File: src/rtl/sub32_seq_pkg.sv
// Shared definitions for the sliced sequential subtractor: FSM encoding and
// slice-count helpers used at elaboration.
package sub32_seq_pkg;

   typedef enum logic [1:0] {
      StIdle = 2'd0,
      StBusy = 2'd1,
      StDone = 2'd2
   } state_e;

   // Number of compute cycles per operation.
   function automatic int unsigned num_slices(input int unsigned width,
                                              input int unsigned slice);
      return width / slice;
   endfunction

   // Operand width must split into whole slices.
   function automatic bit slices_ok(input int unsigned width, input int unsigned slice);
      return (slice != 0) && (width != 0) && ((width % slice) == 0);
   endfunction

   // Index register width; at least one bit even for a single slice.
   function automatic int unsigned idx_width(input int unsigned nslices);
      return (nslices > 1) ? $clog2(nslices) : 1;
   endfunction

endpackage

File: src/rtl/sub32_seq_sub_slice.sv
// Combinational SLICE-bit subtractor with borrow in/out:
// {bout, diff} = a - b - bin.
module sub_slice #(
   parameter int unsigned SLICE = 16
) (
   input  logic [SLICE-1:0] a,
   input  logic [SLICE-1:0] b,
   input  logic             bin,
   output logic [SLICE-1:0] diff,
   output logic             bout
);

   // Widen by one bit so the wrap-around of the subtraction lands in bout.
   always_comb begin
      {bout, diff} = {1'b0, a} - {1'b0, b} - {{SLICE{1'b0}}, bin};
   end

endmodule

File: src/rtl/sub32_seq.sv
// Multi-cycle two's-complement subtractor. Operands are captured on accept and
// processed one SLICE-bit slice per cycle, least significant first, with the
// borrow carried between slices in a register.
module sub32_seq
   import sub32_seq_pkg::*;
#(
   parameter int unsigned WIDTH = 32,
   parameter int unsigned SLICE = 16
) (
   input  logic             clk,
   input  logic             reset,
   input  logic             in_valid,
   output logic             in_ready,
   input  logic [WIDTH-1:0] a,
   input  logic [WIDTH-1:0] b,
   output logic             out_valid,
   input  logic             out_ready,
   output logic [WIDTH-1:0] diff,
   output logic             borrow,
   output logic             overflow
);

   localparam int unsigned NSLICES = num_slices(WIDTH, SLICE);
   localparam int unsigned IdxW    = idx_width(NSLICES);

   if (!slices_ok(WIDTH, SLICE)) begin : gen_bad_cfg
      $error("sub32_seq: WIDTH must be a non-zero multiple of SLICE");
   end

   state_e             state_q, state_d;
   logic [WIDTH-1:0]   a_q, a_d;
   logic [WIDTH-1:0]   b_q, b_d;
   logic [WIDTH-1:0]   diff_q, diff_d;
   logic [IdxW-1:0]    idx_q, idx_d;
   logic               chain_q, chain_d;
   logic               borrow_q, borrow_d;
   logic               overflow_q, overflow_d;

   logic [SLICE-1:0]   slice_a, slice_b, slice_diff;
   logic               slice_bout;
   logic               last_slice;

   // Select the current slice of the captured operands.
   always_comb begin
      slice_a    = a_q[idx_q*SLICE +: SLICE];
      slice_b    = b_q[idx_q*SLICE +: SLICE];
      last_slice = (idx_q == IdxW'(NSLICES - 1));
   end

   sub_slice #(
      .SLICE (SLICE)
   ) u_sub_slice (
      .a    (slice_a),
      .b    (slice_b),
      .bin  (chain_q),
      .diff (slice_diff),
      .bout (slice_bout)
   );

   // Next-state logic: handshake, slice sequencing and result flags.
   always_comb begin
      state_d    = state_q;
      a_d        = a_q;
      b_d        = b_q;
      diff_d     = diff_q;
      idx_d      = idx_q;
      chain_d    = chain_q;
      borrow_d   = borrow_q;
      overflow_d = overflow_q;

      unique case (state_q)
         StIdle: begin
            if (in_valid) begin
               a_d     = a;
               b_d     = b;
               chain_d = 1'b0;
               idx_d   = '0;
               state_d = StBusy;
            end
         end
         StBusy: begin
            diff_d[idx_q*SLICE +: SLICE] = slice_diff;
            chain_d = slice_bout;
            idx_d   = idx_q + 1'b1;
            if (last_slice) begin
               idx_d      = '0;
               borrow_d   = slice_bout;
               // Signed overflow: operand signs differ and result sign leaves a's sign.
               overflow_d = (a_q[WIDTH-1] != b_q[WIDTH-1]) &&
                            (slice_diff[SLICE-1] != a_q[WIDTH-1]);
               state_d    = StDone;
            end
         end
         StDone: begin
            if (out_ready) begin
               state_d = StIdle;
            end
         end
         default: begin
            state_d = StIdle;
         end
      endcase
   end

   // State and datapath registers with synchronous reset.
   always_ff @(posedge clk) begin
      if (reset) begin
         state_q    <= StIdle;
         a_q        <= '0;
         b_q        <= '0;
         diff_q     <= '0;
         idx_q      <= '0;
         chain_q    <= 1'b0;
         borrow_q   <= 1'b0;
         overflow_q <= 1'b0;
      end else begin
         state_q    <= state_d;
         a_q        <= a_d;
         b_q        <= b_d;
         diff_q     <= diff_d;
         idx_q      <= idx_d;
         chain_q    <= chain_d;
         borrow_q   <= borrow_d;
         overflow_q <= overflow_d;
      end
   end

   // Handshake outputs decode directly from the state.
   always_comb begin
      in_ready  = (state_q == StIdle);
      out_valid = (state_q == StDone);
      diff      = diff_q;
      borrow    = borrow_q;
      overflow  = overflow_q;
   end

endmodule
File: config.mk
export PLATFORM = ihp-sg13g2
export DESIGN_NAME = sub32_seq
export DESIGN_NICKNAME = d
export VERILOG_FILES = /design/src/rtl/sub32_seq_pkg.sv /design/src/rtl/sub32_seq_sub_slice.sv /design/src/rtl/sub32_seq.sv
export SDC_FILE = /design/constraint.sdc
export NUM_CORES = 1
export LEC_CHECK = 0
export ABC_AREA = 1
export BUFFER_PORTS_ARGS = -buffer_cell sg13g2_buf_2
export CORE_ASPECT_RATIO = 1.25
export CORE_MARGIN = 20
export CORE_UTILIZATION = 44
export DETAILED_ROUTE_END_ITERATION = 7
export HOLD_SLACK_MARGIN = 0.05
export PLACE_DENSITY = 0.64
export SYNTH_ARGS = -nofsm -noshare
export SYNTH_HDL_FRONTEND = slang
export SYNTH_HIERARCHICAL = 1
export SYNTH_SLANG_ARGS = --single-unit
File: constraint.sdc
create_clock -name clk -period 1.9 [get_ports clk]
set_input_delay 0.38 -clock clk [delete_from_list [all_inputs] [get_ports clk]]
set_output_delay 0.38 -clock clk [all_outputs]
set_load 0.005 [all_outputs]
==> run metrics, run 1 <==
status=finished, violations left; failing checks=fanout limit, setup timing; final setup fails=8; max-fanout violation count=1; Worst Setup Start Kind=register; die height=about 220 µm; worst-margin pin slew=between 0.2 and 0.3 ns; kind of critical path=register to register; Sw Ratio=between 20% and 30%; Pins Over Slew Limit=0; hold crit path type=input pin to register; Required @ worst endpoint=approximately 2.1 ns; Lkg Pwr=between 700 and 800 nW; ANT cells=0; placer congestion estimate=0.545; WL final=around 21000 µm; combinational power share=18.0%; RSZ-0062 raised after global routing=yes; IO Port Bufs=103; Synth cell types=28; Synth area leader=dfrbpq_1; Max Clock Freq=502 MHz; Internal=between 4 and 5 mW; Cells after DPL=around 900; width of the die=184 µm; Max Cap Violations=0; Detail Route Antenna Nets=0; tap cells=0; Cell Rows=between 40 and 50; Area growth, synth to finish=19.8%; Yosys reg bits=approximately 100; Metal2 wire length=approximately 12000 µm; top post-synthesis cells by area=dfrbpq_1, nand2_2, a21oi_2; endpoints failing hold=0; routed length on Metal3=slightly above 9000 µm; clock share of power=a little under a third; worst-skew pair later-pin latency=0.30 ns; H-tree depth=4; Clock Skew=0.0115 ns; drt drc=0; CTS max path bufs=2; fin worst setup slack=-0.0914 ns; critical path fanouts, max=6; Via density=approximately 5.2; # IOs=approximately 100; slew margin rel.=between 80% and 90%; register area share after synthesis=around 44%; Core Region=between 20000 and 25000 µm²; final period utilization=105%; die area=about 40000 µm²; PD cells=between 400 and 500 nW/µm²; DR vias=between 4000 and 5000; total global routing overflow=0; wire length per cell=about 24 µm; initial detailed-routing violation count=roughly 200; largest net degree at the start of global routing=17; GRT Total Usage=under 10%; CP Capture Type=register; YS warnings=4; # clock sinks=roughly 100; Mapped Cells=about 640; CTS buffer count=17; Flop pwr share=51.1%; Root Driver=buf_8; post-synth top area share=approximately 44%; Overall Power=6.20 mW; Avg Cell Area, Syn=17.8 µm²; Psw=approximately 1.3 mW; Layout Nets=971; share of cells above drive strength 1=40.3%; first-pass GRT wire length=between 30000 and 40000 µm; antenna violations before repair=0; Final Critical Period=1.99 ns; Metal4 wire len=roughly 370 µm; filler-free cell count of the finished design=911; number of fill cells=around 1400; R2R depth=24; DP HPWL=around 18000 µm; Hold Buf Count CTS=0; vias in the first global route=a little over 5000; synthesized area=11400 µm²; Worst Hold Path Cells=3; drt pass-1 iters=4; Starting Density=roughly 46%; CTS tree=done; worst IR drop on VDD=roughly 9100 µV; Worst-path clk slew=around 0.03 ns; Crit path arrival time=between 2 and 2.5 ns
## layout by cell type (no fill, tap or decap)
| cell | n |
|---|---|
| nor2_1 | 54 |
| nand2b_1 | 12 |
| nand2_2 | 139 |
| buf_1 | 69 |
| nor3_2 | 6 |
| xor2_1 | 12 |
| a21oi_2 | 74 |
| nand3b_1 | 2 |
| buf_8 | 6 |
| buf_4 | 2 |
| xnor2_1 | 21 |
| nor2_2 | 9 |
| o21ai_1 | 6 |
| buf_2 | 109 |
| inv_2 | 1 |
| nand2_1 | 36 |
| inv_4 | 2 |
| inv_1 | 25 |
| dfrbpq_1 | 101 |
| buf_16 | 16 |
| and2_1 | 1 |
| nor2b_2 | 2 |
| tiehi | 102 |
| nand3_1 | 23 |
| dfrbpq_2 | 1 |
| nor2b_1 | 17 |
| mux2_1 | 30 |
| nor3_1 | 12 |
| a21oi_1 | 21 |
## path summary, 6_finish.rpt
check | end | start | slack, ns
setup / recovery | overflow | idx_q | -0.09
hold / removal | a_q[24] | a[24] | 0.25
setup reg to reg | overflow | idx_q | -0.09
hold reg to reg | diff[4] | diff[4] | 0.29
## cell families (layout without fill, tap and decap cells)
| family | Yosys count | after routing | synth area share (%) |
|---|---|---|---|
| flip-flops | 102 | 102 | 43.9 |
| other | 1 | 102 | 0.0638 |
| AO/OA/AOI/OAI | 101 | 101 | 11.5 |
| buffers and inverters | 58 | 230 | 9.88 |
| multiplexers | 30 | 30 | 4.78 |
| XOR/XNOR | 33 | 33 | 4.21 |
| AND/OR/NAND/NOR | 313 | 313 | 25.7 |
## worst max-delay path, cell delays in order, from the launching register on
cell	delay (ns)
dfrbpq_2	0.24
mux2_1	0.21
nand2_2	0.05
a21oi_2	0.09
nand2_2	0.06
a21oi_2	0.07
o21ai_1	0.15
nand2_1	0.09
nand2_2	0.05
nand3_1	0.08
nand2_2	0.06
nand2_2	0.05
nand2_2	0.04
nand2_2	0.04
nand2_2	0.04
nand2_2	0.05
nand2_2	0.06
nand2_2	0.06
nand2_2	0.04
nand2_2	0.05
nand2_2	0.05
nand3_1	0.09
nand2_1	0.06
nor2b_1	0.04
nor2_1	0.05
## stage by stage
stage	TNS (ns)	util [%]	worst slack [ns]	hold slack, ns	area, µm²
global placement	-0.0296	50.7	-0.0296	0.287	12600
floorplan	0	-	0.00143	0.281	12200
finish	-0.407	54.6	-0.0914	0.246	13600
CTS	-0.00935	54.0	-0.00935	0.219	13500
detailed placement	-0.464	50.7	-0.0879	0.287	12600
global route	-1.79	54.6	-0.196	0.199	13600
## area by class of cell
class / count / area [µm²] / share of cell area (%)
clock buffer: 17 / 749 / 5.50
clock inverter: 10 / 54.4 / 0.399
inverter: 18 / 111 / 0.812
multi-input combinational: 477 / 5350 / 39.2
sequential: 102 / 5000 / 36.7
tie: 102 / 740 / 5.43
timing repair buffer: 185 / 1640 / 12.0
## power groups by stage
stage	sequential (mW)	clock, mW	combinational (mW)
after detailed placement	3.20	0	1.06
after global placement	3.20	0	1.03
final	3.17	1.92	1.12
after CTS	3.17	1.96	1.07
after floorplan	3.18	0	0.866
after global routing	3.18	2.04	1.23
## sequential cells by signal, summed over array words and instances, names as in the netlist
name      count
borrow        1
overflow      1
idx_q         1
state_q       2
diff         32
chain_q       1
b_q          32
a_q          32
## cell usage after synthesis, drive strengths merged
library cell	count
and2	1
xnor2	21
xor2	12
nand3	23
nand2b	12
dfrbpq	102
nand3b	2
nor3	18
a21oi	95
nor2b	19
inv	18
o21ai	6
nor2	63
nand2	175
buf	40
mux2	30
tiehi	1
## layer usage
layer	global-route usage, %	vias to the layer above	share of wire [%]
Metal5	0	-	0
Metal4	0	0	1.7
Metal3	11.5	56	44
Metal2	18.4	2092	55
Metal1	-	2594	-
## timing repair
item,CTS,global route
setup buffers,1,8
resized for setup,4,19
pin swaps,3,31
endpoints found under the setup margin,13,17
(Power assumes the default switching activity.)
==> inputs of run 2 (changes only) <==
PLACE_DENSITY = 0.66   (was 0.64)
SYNTH_HIERARCHICAL = unset   (was 1)
==> run 2 against run 1 <==
- the flow still finishes with violations (fanout limit, setup timing)
- maximum frequency grew 2.2%
- sequential share of layout area is 2.6 points higher
- total power increased by 2.8%
- global-route usage barely moved
- highest routed layer unchanged
- critical path depth increased by 2
- sequential power is essentially flat
- via count is 0.40% higher
- first-iteration DRC count fell by 22%
- clock skew fell by 0.0066 ns
==> run metrics, run 2 <==
fin worst setup slack=-0.0482 ns (+0.0432 ns); WL final=18900 µm (-12%); status=finished, violations left; Root Driver=buf_8; # clock sinks=102 (unchanged); total global routing overflow=0 (unchanged); post-route cell area=12700 µm² (-6.6%); die height=207 µm (-6.0%); RSZ-0062 raised after global routing=yes; Via density=5.06 (-2.8%); Starting Density=45.2% (-0.40 points); Crit path max-delay family=simple AND/OR/NAND/NOR gates; Detail Route Antenna Nets=0 (unchanged); slowest stage delay, CP=0.22 ns (-0.02 ns); Mapped Cells=644 (+0.94%); Lkg Pwr=622 nW (-21%); Clock Skew=0.00486 ns (-0.00664 ns); drt pass-1 iters=4 (unchanged); failing checks=fanout limit, setup timing; Core Region=21600 µm² (-13%); CP Buf/Inv Count=2 (+2); slowest stage cell, crit path=dfrbpq_2; GRT Total Usage=7.24% (-0.045 points); Layout Nets=1001 (+3.1%); final setup fails=3 (-5); worst-skew pair later-pin latency=0.30 ns (about the same); most common cell after layout, fill and taps aside=o21ai_1; first-pass GRT wire length=29700 µm (-11%); DP HPWL=15500 µm (-13%); final setup TNS=-0.102 ns (+0.305 ns); CTS tree=done; Yosys reg bits=102 (unchanged); Hold Buf Count CTS=0 (unchanged); width of the die=173 µm (-5.7%); DR vias=4761 (+0.40%); antenna violations before repair=0 (unchanged); drt drc=0 (unchanged); number of fill cells=1206 (-15%); Multi-input gate area=3850 µm² (-28%); most frequent cells in the layout=o21ai_1, buf_2, a21oi_1, inv_1, tiehi; worst-margin pin slew=0.352 ns (+0.0924 ns); wire length per cell=20.1 µm (-14%); synthesized area=9770 µm² (-14%); register area share after synthesis=51.1% (+7.2 points); Pins Over Slew Limit=0 (unchanged); utilization after layout=58.9% (+4.3 points); Fin Hold WS=0.241 ns (-0.00461 ns); critical path fanouts, max=8 (+2); final period utilization=103% (-2.3 points); CTS max path bufs=2 (unchanged); die area=35800 µm² (-11%); Cells after DPL=908 (+3.8%); Worst Setup Start Kind=register; H-tree depth=4 (unchanged); count leader, synth=o21ai_1; Synth cell types=24 (-14%); tap cells=0 (unchanged); Crit path arrival time=2.13 ns (-0.04 ns); Synth area leader=dfrbpq_1; Area growth, synth to finish=30.3%; share of cells above drive strength 1=18.1% (-22 points); FF+latch area=5000 µm² (unchanged); top post-synthesis cells by count=o21ai_1, a21oi_1, dfrbpq_1; Avg Cell Area, Syn=15.2 µm² (-15%); filler-free cell count of the finished design=941 (+3.3%); Required @ worst endpoint=2.08 ns (about the same); Max Cap Violations=0 (unchanged); ANT cells=0 (unchanged); hold crit path type=input pin to register; Post-synth top flop=dfrbpq_1; CTS buffer count=17 (unchanged); kind of critical path=register to register; PD cells=501 nW/µm² (+10%); Final Critical Period=1.95 ns (-0.0432 ns); placer congestion estimate=0.537 (-1.6%); # IOs=104 (unchanged); slew margin rel.=86.0% (-3.7 points); Max Clock Freq=513 MHz (+2.2%); post-synth top area share=51.1% (+7.2 points); vias in the first global route=4904 (-3.6%); IO Port Bufs=103 (unchanged); initial detailed-routing violation count=157 (-22%); top post-synthesis cells by area=dfrbpq_1, o21ai_1, a21oi_1; Cell Rows=43 (-6.5%); Worst-path clk slew=0.03 ns (about the same); largest net degree at the start of global routing=17 (unchanged); dpl cell area=11700 µm² (-7.1%); worst IR drop on VDD=10800 µV (+19%); max-fanout violation count=1 (unchanged); YS warnings=1 (-3); critical path's most frequent cell=nand2_2; endpoints failing hold=0 (unchanged); CP Capture Type=register
run 2: changes by cell type after synthesis, moves of 15 or more:
cell and delta:
a21oi_1 +87, a21oi_2 -70, buf_1 +28, inv_1 +78
mux2_1 -30, nand2_1 +22, nand2_2 -119, nand3_1 -15
nor2_1 -43, nor3_1 -17, o21ai_1 +125
run 2: final cells by class:
class,instances,share of cell area (%)
Timing Repair Buffer,208,14.2
Tie cell,102,5.81
Sequential cell,102,39.3
Clock buffer,17,5.88
Clock inverter,10,0.427
Multi-Input combinational cell,408,30.2
Inverter,94,4.13
run 2: final timing paths:
| check | endpoint | startpoint | cells past startpoint | slack [ns] |
|---|---|---|---|---|
| setup / recovery | chain_q | idx_q | 26 | -0.05 |
| hold / removal | chain_q | reset | 2 | 0.24 |
| setup reg to reg | chain_q | idx_q | 26 | -0.05 |
| hold reg to reg | b_q[24] | b_q[24] | 2 | 0.29 |
run 2: repair_timing:
item / in CTS / in global routing
endpoints found under the hold margin: 0 / 0
setup endpoints to repair: 5 / 17
setup buffers: 1 / 6
resized for setup: 9 / 20
pin swaps: 1 / 15
run 2: kinds of logic (layout without fill, tap and decap cells):
logic type	Yosys count	count (layout)	share of synthesized area, %
flip-flops	102	102	51.1
buffers and inverters	133	329	10.0
AND/OR/NAND/NOR	129	129	10.8
AO/OA/AOI/OAI	244	244	22.8
XOR/XNOR	35	35	5.20
other	1	102	0.0743
run 2: routing by layer:
layer,vias to the layer above,global-route usage (%),wire [µm]
Metal5,-,0,0
Metal4,0,0,320
Metal3,52,11.7,8580
Metal2,2050,18.1,10000
Metal1,2659,-,-
run 2: where the power goes:
| part | switching (mW) | internal (mW) |
|---|---|---|
| registers | 0.0589 | 3.14 |
| clock network | 0.644 | 1.28 |
| logic | 0.718 | 0.543 |
run 2: metrics by stage:
step           setup WS (ns)  power [mW]
6_report             -0.0482        6.38
3_3_place_gp          0.0126        4.40
3_5_place_dp         -0.0738        4.43
2_1_floorplan       0.000842        4.04
5_1_grt               -0.218        6.67
4_1_cts              -0.0171        6.39
==> inputs of run 3 (changes only) <==
PLACE_DENSITY = 0.69   (was 0.66)
clock period = 1.67 ns   (was 1.9 ns; I/O delays follow)
==> run 3 against run 2 <==
- the run still ends with fanout limit, setup timing unresolved
- cell count is 6.0% higher
- clock power rose by 14%
- utilization rose by 2.0 points
- hold slack lost 0.040 ns
- combinational power rose by 21%
- routed wire length increased by 2.5%
- sequential cell count is the same
- clock-buffer cell count did not move
- non-clock buffer count up 56
- maximum frequency shrank 2.1%
- via count is 2.8% higher
- total power grew 15%
- largest power group unchanged
==> run metrics, run 3 (same netlist as run 2, synthesis figures left out) <==
status=finished, violations left; failing checks=fanout limit, setup timing; Cell Rows=43 (unchanged); most common cell after layout, fill and taps aside=buf_1; max-fanout violation count=1 (unchanged); GRT Total Usage=7.41% (+0.17 points); tap cells=0 (unchanged); Lkg Pwr=599 nW (-3.7%); Worst Setup Start Kind=register; PD cells=558 nW/µm² (+11%); fin worst setup slack=-0.321 ns (-0.273 ns); final setup fails=17 (+14); critical path fanouts, max=8 (unchanged); CTS buffer count=17 (unchanged); worst-margin pin slew=0.345 ns (-0.00667 ns); Core Region=21600 µm² (unchanged); drt drc=0 (unchanged); slew margin rel.=86.2% (+0.27 points); CTS max path bufs=2 (unchanged); Via density=4.91 (-3.0%); width of the die=173 µm (unchanged); pre-CTS setup slack=-0.294 ns (-0.220 ns); Area growth, synth to finish=34.7%; hold crit path type=input pin to register; placer congestion estimate=0.537 (about the same); DP HPWL=15800 µm (+2.1%); Fin Hold WS=0.201 ns (-0.0400 ns); CTS tree=done; WL final=19400 µm (+2.5%); kind of critical path=register to register; die area=35800 µm² (unchanged); H-tree depth=4 (unchanged); most frequent cells in the layout=buf_1, o21ai_1, buf_2, a21oi_1; IO Port Bufs=103 (unchanged); Layout Nets=1057 (+5.6%); wire length per cell=19.5 µm (-3.3%); largest net degree at the start of global routing=17 (unchanged); CP Capture Type=register; Hold Buf Count CTS=0 (unchanged); Pins Over Slew Limit=0 (unchanged); initial detailed-routing violation count=154 (-1.9%); worst IR drop on VDD=6340 µV (-41%); share of cells above drive strength 1=17.8% (-0.31 points); utilization after layout=60.9% (+2.0 points); antenna violations before repair=0 (unchanged); Setup crit start=idx_q; DR vias=4895 (+2.8%); Required @ worst endpoint=1.84 ns (-0.24 ns); Crit path arrival time=2.17 ns (+0.04 ns); worst-skew pair later-pin latency=0.30 ns (about the same); Clock Skew=0.00358 ns (-0.00128 ns); vias in the first global route=5067 (+3.3%); drt pass-1 iters=4 (unchanged); Hold Crit Start=reset; Starting Density=45.2% (unchanged); Worst-path clk slew=0.03 ns (about the same); die height=207 µm (unchanged); Final Critical Period=1.99 ns (+0.0427 ns); RR Startpoint=idx_q; final period utilization=119% (+17 points); ANT cells=0 (unchanged); # IOs=104 (unchanged); first-pass GRT wire length=30400 µm (+2.5%); total global routing overflow=0 (unchanged); RSZ-0062 raised after global routing=yes; Overall Power=7.35 mW (+15%); Max Clock Freq=502 MHz (-2.1%); Max Cap Violations=0 (unchanged); Root Driver=buf_8; Detail Route Antenna Nets=0 (unchanged); # clock sinks=102 (unchanged); number of fill cells=1190 (-1.3%); endpoints failing hold=0 (unchanged)
## run 3: cell count changes in the layout (fill, tap and decap cells not counted), moves of 2 or more
cell and delta:
buf_2 +7, buf_1 +45, nand2_1 +2, nand2_2 -2, buf_4 +4
## run 3: power breakdown
| part | switching, mW | internal (mW) |
|---|---|---|
| logic | 0.848 | 0.681 |
| registers | 0.0680 | 3.57 |
| clock network | 0.731 | 1.45 |
| total | 1.65 | 5.70 |
## run 3: routing by layer
metal	routed length, µm	vias to the layer above	global-route usage (%)
Metal1	-	2762	-
Metal2	10800	2075	19.2
Metal3	8300	58	11.4
Metal4	358	0	0
Metal5	0	-	0
## run 3: cell type report
cell class	instances	area (µm²)	share of cell area, %
clock buffer	17	749	5.69
clock inverter	10	54.4	0.414
inverter	94	519	3.94
multi-input combinational	408	3840	29.1
sequential	102	5000	38.0
tie	102	740	5.63
timing repair buffer	264	2260	17.2
## run 3: metrics by stage
stage | TNS, ns | instance area (µm²) | cells
final | -3.11 | 13200 | 997
after CTS | -2.84 | 13100 | 993
after global routing | -6.88 | 13200 | 997
after global placement | -1.75 | 12200 | 963
after detailed placement | -3.34 | 12200 | 963
after floorplan | -1.09 | 10500 | 745
## run 3: path summary, 6_finish.rpt
kind / endpoint / slack [ns] / cells after the start
hold / removal: overflow / 0.20 / 2
setup reg to reg: overflow / -0.32 / 26
setup / recovery: overflow / -0.32 / 26
hold reg to reg: b_q[12] / 0.29 / 2
## run 3: repair_timing
action,in CTS,in global routing
resized for setup,9,8
endpoints found under the setup margin,18,24
pin swaps,10,8
setup buffers,3,4
hold endpoints to repair,0,0
## run 3: critical path, stage by stage, from the launching register on
cell      delay [ns]
dfrbpq_2        0.25
buf_8           0.11
buf_1           0.08
nand2_1         0.06
o21ai_1         0.06
inv_2           0.06
nor2_2          0.08
a21oi_2         0.04
nand2_2         0.05
nand2_2         0.06
nand2_2         0.05
nand2_2         0.05
nand2_2         0.04
nand3_1         0.09
nand2_2         0.05
nand2_2         0.05
nand2_2         0.04
nand2_2         0.05
nand2_2         0.04
nand2_2         0.05
nand2_2         0.04
nand3_1         0.14
nand2_2         0.07
nand2_2         0.07
nand3_1         0.06
nand3_1         0.08
a21oi_1         0.08
